## src/rtl/reg_file_resp.sv

```systemverilog
// Register file with two request/strobe read ports and a writeback port.
// Each read port runs its own IDLE/WAIT/RESP handshake: a read of a register
// that is marked busy (pending writeback) is held in WAIT until the matching
// writeback arrives, and the written value is forwarded straight to the port.
module reg_file_resp #(
  parameter int WIDTH        = 32,
  parameter int REG_ADDR_LEN = 5
) (
  input  logic                    clk,
  input  logic                    rst,
  input  logic [REG_ADDR_LEN-1:0] Rd1_addr,
  input  logic [REG_ADDR_LEN-1:0] Rd2_addr,
  input  logic                    Rd1_en,
  input  logic                    Rd2_en,
  output logic [WIDTH-1:0]        Rd1_data,
  output logic [WIDTH-1:0]        Rd2_data,
  output logic                    Rd1_st,
  output logic                    Rd2_st,
  input  logic [REG_ADDR_LEN-1:0] Wr_addr,
  input  logic [WIDTH-1:0]        Wr_data,
  input  logic                    Wr_en,
  input  logic                    Busy_set,
  input  logic [REG_ADDR_LEN-1:0] Busy_addr,
  output logic                    Rd_wait
);

  localparam int NREG = 1 << REG_ADDR_LEN;

  typedef enum logic [1:0] {IDLE, WAIT, RESP} state_t;

  logic [WIDTH-1:0]        regs     [NREG];
  logic [NREG-1:0]         busy;

  state_t                  state    [2];
  logic [REG_ADDR_LEN-1:0] lat_addr [2];
  logic                    served   [2];
  logic [WIDTH-1:0]        data_q   [2];
  logic                    st_q     [2];

  logic [REG_ADDR_LEN-1:0] req_addr [2];
  logic                    req_en   [2];

  assign req_addr[0] = Rd1_addr;
  assign req_addr[1] = Rd2_addr;
  assign req_en[0]   = Rd1_en;
  assign req_en[1]   = Rd2_en;

  assign Rd1_data = data_q[0];
  assign Rd2_data = data_q[1];
  assign Rd1_st   = st_q[0];
  assign Rd2_st   = st_q[1];
  assign Rd_wait  = (state[0] == WAIT) || (state[1] == WAIT);

  // Register storage and pending-write scoreboard; a same-edge Busy_set wins
  // over the writeback clear because it belongs to a newer instruction.
  always_ff @(posedge clk) begin
    if (rst) begin
      for (int i = 0; i < NREG; i++) regs[i] <= '0;
      busy <= '0;
    end else begin
      if (Wr_en && (Wr_addr != '0)) regs[Wr_addr] <= Wr_data;
      if (Wr_en) busy[Wr_addr] <= 1'b0;
      if (Busy_set && (Busy_addr != '0)) busy[Busy_addr] <= 1'b1;
    end
  end

  // Per-port read handshake; st is registered so it is high exactly in RESP.
  // A writeback on the acceptance edge resolves a busy register immediately,
  // otherwise the write would be missed and the port would wait forever.
  always_ff @(posedge clk) begin
    if (rst) begin
      for (int p = 0; p < 2; p++) begin
        state[p]    <= IDLE;
        lat_addr[p] <= '0;
        served[p]   <= 1'b0;
        data_q[p]   <= '0;
        st_q[p]     <= 1'b0;
      end
    end else begin
      for (int p = 0; p < 2; p++) begin
        st_q[p] <= 1'b0;
        if (!req_en[p] || (req_addr[p] != lat_addr[p])) served[p] <= 1'b0;
        case (state[p])
          IDLE: begin
            if (req_en[p] && !(served[p] && (req_addr[p] == lat_addr[p]))) begin
              lat_addr[p] <= req_addr[p];
              if (req_addr[p] == '0) begin
                state[p]  <= RESP;
                data_q[p] <= '0;
                st_q[p]   <= 1'b1;
              end else if (Wr_en && (Wr_addr == req_addr[p])) begin
                state[p]  <= RESP;
                data_q[p] <= Wr_data;
                st_q[p]   <= 1'b1;
              end else if (!busy[req_addr[p]]) begin
                state[p]  <= RESP;
                data_q[p] <= regs[req_addr[p]];
                st_q[p]   <= 1'b1;
              end else begin
                state[p]  <= WAIT;
              end
            end
          end
          WAIT: begin
            if (!req_en[p]) begin
              state[p] <= IDLE;
            end else if (Wr_en && (Wr_addr == lat_addr[p])) begin
              state[p]  <= RESP;
              data_q[p] <= Wr_data;
              st_q[p]   <= 1'b1;
            end
          end
          RESP: begin
            state[p]  <= IDLE;
            served[p] <= req_en[p] && (req_addr[p] == lat_addr[p]);
          end
          default: state[p] <= IDLE;
        endcase
      end
    end
  end

endmodule

```

## config.mk

```make
export PLATFORM = asap7
export DESIGN_NAME = reg_file_resp
export DESIGN_NICKNAME = d
export VERILOG_FILES = /design/src/rtl/reg_file_resp.sv
export SDC_FILE = /design/constraint.sdc
export NUM_CORES = 2
export LEC_CHECK = 0
export BUFFER_PORTS_ARGS = -buffer_cell BUFx2_ASAP7_75t_R
export CELL_PAD_IN_SITES_DETAIL_PLACEMENT = 1
export CELL_PAD_IN_SITES_GLOBAL_PLACEMENT = 1
export CORE_MARGIN = 1
export CORE_UTILIZATION = 51
export CORNER = TC
export CTS_CLUSTER_DIAMETER = 40
export CTS_CLUSTER_SIZE = 8
export DETAILED_ROUTE_END_ITERATION = 8
export GPL_TIMING_DRIVEN = 0
export PLACE_DENSITY_LB_ADDON = 0.1
export SKIP_CTS_REPAIR_TIMING = 1
export SLEW_MARGIN = 20
export SYNTH_ARGS = -nofsm -noshare
export SYNTH_HDL_FRONTEND = slang
export SYNTH_SLANG_ARGS = --single-unit
```

## constraint.sdc

```tcl
# times in ps, capacitances in fF
create_clock -name clk -period 470 [get_ports clk]
set_input_delay 23.5 -clock clk [delete_from_list [all_inputs] [get_ports clk]]
set_output_delay 23.5 -clock clk [all_outputs]
set_load 1 [all_outputs]
```

Yosys cells after proc, flatten, opt, wreduce, memory -nomap -nowiden. Memories as Yosys holds them, arrays and structs flattened. Cells that the tools add are included.

Register bits: 32. RAM bits: 1106. Output and inout port bits: 67. Word-level logic and storage cells: 252. Memories: 6.

Memory list: regs (depth 32, bits a word 32, read ports 2, clocked after memory_dff 0, wr ports 32, line 31) `logic [WIDTH-1:0] regs [NREG];`; data_q (depth 2, bits a word 32, read ports 2, clocked after memory_dff 0, wr ports 2, line 37) `logic [WIDTH-1:0] data_q [2];`; lat_addr (depth 2, bits a word 5, read ports 2, clocked after memory_dff 0, wr ports 2, line 35) `logic [REG_ADDR_LEN-1:0] lat_addr [2];`; state (depth 2, bits a word 2, read ports 2, clocked after memory_dff 0, wr ports 2, line 34) `state_t state [2];`; served (depth 2, bits a word 1, read ports 2, clocked after memory_dff 0, wr ports 2, line 36) `logic served [2];`; st_q (depth 2, bits a word 1, read ports 2, clocked after memory_dff 0, wr ports 2, line 38) `logic st_q [2];`.

$lt $le $gt $ge: 6. Eq/ne operators: 12. Mux-type cells: 154. Bitwise gates (word level): 43. Reduce and logical (&&, ||, !) cells: 30.

Operators with widths (count): two-way mux 32 bit (12); two-way mux 1 bit (119); bitwise OR 1 bit (40); AND 32 bit (1); two-way mux 2 bit (16); inverter 32 bit (1); bitwise OR 32 bit (1); OR reduction 32 bit (1); == test 5 bit (6); less-than comparator 5 x 6 -> 1 bit, second input constant (4); two-way mux 5 bit (3); logical AND 1 bit (14); binary-select mux 1 bit (select 5 bit) (2); demux 1 bit (select 5 bit) (2); >= comparator 5 x 1 -> 1 bit, second input constant (2); zero test 5 bit (2); != test 5 bit (2); nonzero test 5 bit (2); OR reduction 3 bit (2); == test 2 x 1 -> 1 bit, second input constant (2); == test 2 bit, second input constant (2); zero test 1 bit (4); zero test 2 bit (2); logical OR 1 bit (3).

Logic depth before layout (Yosys ltp).
Depth in word-level cells: 16. Depth in mapped cells: 13.

Worst setup path after synthesis. No wires, ideal clock.

Path kind: reg-to-reg. From: memory lat_addr[1][1] (netlist: lat_addr[0][6]). To: memory data_q[1][23]. Library setup time: 17.2 ps. Arrival time: 377.8 ps. Setup slack: 75.0 ps. Stages on the path, launching flop included: 12. Path buffers: 3. Path through: DFFHQNx1 > XNOR2x2 > OR5x1 > OA211x2 > AND3x2 > AO221x1 > OA211x2 > BUFx3 > BUFx12f > BUFx12f > NOR3x1 > AO21x2.

RTL lines (line): start, declared (35); end, declared (37).

==> run summary <==
The dominant combinational cell family by area after synthesis is compound AO/OA/AOI/OAI gates. Setup violations remaining at the end of the flow were counted as 30. Setup repair after global routing left no endpoint under its margin. The xor/xnor share of the synthesized area came out at 0.00465. The power per standard cell area is 8540 nW/um^2.

The library cell used most frequently in the layout, excluding fill and tap cells, is DFFHQNx1_ASAP7_75t_R. The wire length the detailed router placed on M2 came out at 12200 um. In this run the worst setup path begins at lat_addr[0][4]. Of the available clock period, the critical path in the final layout requires 1.02. In the routed layout, each cell is associated on average with a via count of 10.2.

The number of buffers inserted by port buffering came out at 115. The maximum fanout count along the critical path is 10. The flow ran to the end, but the final reports show violations.

The clock buffer count from CTS is 156. The fill cell total of the finished layout came out at 13000. The fraction of registers with async set/reset is 0. For this design the static power due to leakage is 1060 nW.

For this run, the detailed router's first-pass iteration total came to 6. The routed design uses 20200 um of M3 wire. The fraction of the mapped netlist area in simple logic gates is 0.151. The number of diodes came out at 0. The count of H-tree levels built during CTS is 4. The first-pass GRT wire length is 55600 um. The number of warnings printed during yosys synthesis came out at 1. The mapped cell area is 944 um^2. The worst reg2reg path endpoint is data_q[0][17]. The complex-gate fraction of the synthesized area came to 0.410.

The number of global-route vias before repair is 72100. The number of standard-cell rows in the floorplan came out at 159. The number of clock sinks seen by CTS is 1106. The maximum number of buffers from clock root to sink came out at 3. In this run the critical register-to-register path is launched from lat_addr[0][4]. The distinct cell type count after synthesis is 39. In the synthesized netlist, the number of instances is 7653. For the pin with the worst max-slew slack, the measured transition is 154 ps.

Summed over all layers, the routed wires come to 43500 um. The initial detailed-routing violation count is 2076. The utilization after layout is 0.568. The number of pins with negative max-slew slack in the final report came out at 0. The minimum clock period came out at 479 ps. The library cells used most frequently in the layout, excluding fill and tap cells, are 1106 x DFFHQNx1_ASAP7_75t_R, 1074 x BUFx2_ASAP7_75t_R, 973 x OA21x2_ASAP7_75t_R. The count of unresolved DRC violations after routing is 0. The kind of capture point of the worst setup path is a register. In the global route stage, overall resource usage came out at 0.245. The sum of M4 wire segment lengths after detailed routing came out at 7760 um. The adder and majority cell fraction of the synthesized area is 0. The top achievable clock speed is 2090 MHz. Max-cap violations in this run came to 0. The width of the die came out at 45.0 um. OpenSTA, run right after detailed placement, puts the worst setup slack at -51.3 ps. The critical path class is register to register. The critical path arrival is 578 ps. The leftover overflow at the end of global routing came out at 0.

The post-place instance area is 964 um^2. The clock tree root buffer cell is BUFx16f_ASAP7_75t_R. The number of hold-slack violations in the final timing report was 0. The via count is 86300. The largest incremental delay on the critical path came out at 64 ps. The cell that appears most often on the critical path is BUFx2_ASAP7_75t_R. The post-CTS clock slew at the launch and capture registers of the worst setup and hold paths is 11 ps. The flop and latch count out of synthesis came out at 1106.

The pin count of the biggest net entering global routing is 17. The worst hold path depth came out at 6. The capture point of the critical path is data_q[0][17].

The count of pins on the block boundary came out at 125. Walking the worst path, the cells encountered are XNOR2x2 -> OR5x1 -> OA21x2 -> BUFx2 -> NAND2x1 -> OAI21x1 -> OR3x1 -> NOR2x2 -> BUFx2 -> AO21x1. The placeable core area is 1850 um^2. The clock latency of the later-clocked register in the worst-skew pair came out at 122 ps. Measured against its own limit, the worst slew margin works out to 0.520. The path class of the tightest hold or removal check is input port to register. The initial core utilization is 0.512. On the critical path, the stage with the largest delay is an instance of DFFHQNx1_ASAP7_75t_R. In the post-route analysis, the smallest setup slack over all paths is -9.14 ps. Once detail routing completed, the nets flagged for antenna violations numbered 0. The setup clock skew after layout is 15.3 ps. The layout overhead on the synthesized area is 11.0%. The detailed placement HPWL is 33800 um. The worst register-to-register path has a depth of 10. The final-layout worst hold slack came out at 3.34 ps. STA puts the critical path data required time at 569 ps. The most used flip-flop cell after synthesis is DFFHQNx1_ASAP7_75t_R. The number of nets produced by synthesis is 7711. The per-cell routed wire length is 5.13 um. The final cell area excluding filler cells came out at 1050 um^2.

Averaged over all synthesized cells, the footprint is 0.123 um^2. The y dimension of the die is 45.0 um. The final reports fail on setup timing. Of the cells placed in the final design, the portion with a size suffix greater than 1 is 0.410. The die area is 2030 um^2. The routability congestion estimate from global placement came out at 0.727. The sequential fraction of the synthesis area came out at 0.342. The worst setup path is launched from a register.

The net count of the finished layout came out at 8136. In this run the register-to-register setup slack is -9 ps. VDD sags by at most 5.63 mV. The CTS tree is done.
area by class of cell:
cell class | instances | area, um^2 | share of cell area
Timing Repair Buffer | 267 | 19.5 | 0.0186
Tap cell | 398 | 11.6 | 0.0111
Clock inverter | 7 | 1.44 | 0.00138
Inverter | 579 | 25.4 | 0.0242
Buffer | 847 | 62.9 | 0.0601
Clock buffer | 163 | 71.2 | 0.0679
Multi-Input combinational cell | 5121 | 533 | 0.509
Sequential cell | 1106 | 323 | 0.308
how the worst min path moves through the flow:
stage | from | slack (ps) | endpoint
floorplan | Wr_data[31] | 31 | regs[1][31]
global placement | busy[0] | 54 | busy[0]
detailed placement | Rd2_addr[4] | 57 | lat_addr[0][9]
CTS | Rd2_addr[4] | -78 | lat_addr[0][9]
global route | Wr_data[11] | 0.08 | regs[26][11]
finish | Busy_set | 3 | busy[16]
critical path: cells and delay by family (launching register included):
family / cells / cell delay [ps]
flip-flops: 1 / 64
buffers and inverters: 2 / 77
AO/OA/AOI/OAI: 3 / 100
AND/OR/NAND/NOR: 4 / 158
XOR/XNOR: 1 / 40
kinds of logic after synthesis:
group / after synthesis
AO/OA/AOI/OAI: 3513
XOR/XNOR: 27
buffers and inverters: 1426
flip-flops: 1106
AND/OR/NAND/NOR: 1581
power by group:
part	total [mW]	internal [mW]	switching [mW]
Combinational	1.21	0.462	0.745
Clock	4.79	3.45	1.33
Sequential	2.96	2.90	0.0572
Total	8.95	6.82	2.14
flip-flops by register name, indices dropped and copies added, names as in the netlist:
signal / cells
busy: 32
data_q: 64
lat_addr: 10
regs: 992
served: 2
st_q: 2
state: 4
metal layers:
layer | up-vias | part of all wire | GRT usage
M1 | 27700 | - | -
M2 | 47700 | 0.28 | 0.464
M3 | 8861 | 0.46 | 0.487
M4 | 1790 | 0.18 | 0.139
M5 | 162 | 0.071 | 0.109
M6 | 31 | 0.0044 | 0.00371
M7 | - | 0.0025 | 0.00542
cell usage after synthesis, drive strengths merged (110+ instances only):
library cell	count	area share
AND2	280	0.026
NOR2	160	0.015
OAI21	937	0.12
OA21	973	0.11
BUF	847	0.067
AO21	558	0.052
OA211	698	0.086
AND3	110	0.010
NAND2	644	0.060
AO22	139	0.019
OR3	264	0.024
INV	579	0.027
DFFHQN	1106	0.34
per-stage QoR:
| step | setup TNS, ps | cells | total power, mW |
|---|---|---|---|
| 2_1_floorplan | 0 | 7653 | 3.81 |
| 3_3_place_gp | -1110 | 8166 | 4.15 |
| 3_5_place_dp | -1096 | 8166 | 4.16 |
| 4_1_cts | -376 | 8336 | 8.84 |
| 5_1_grt | 0 | 8488 | 9.02 |
| 6_report | -138 | 8488 | 8.95 |
(Power assumes the default switching activity.)
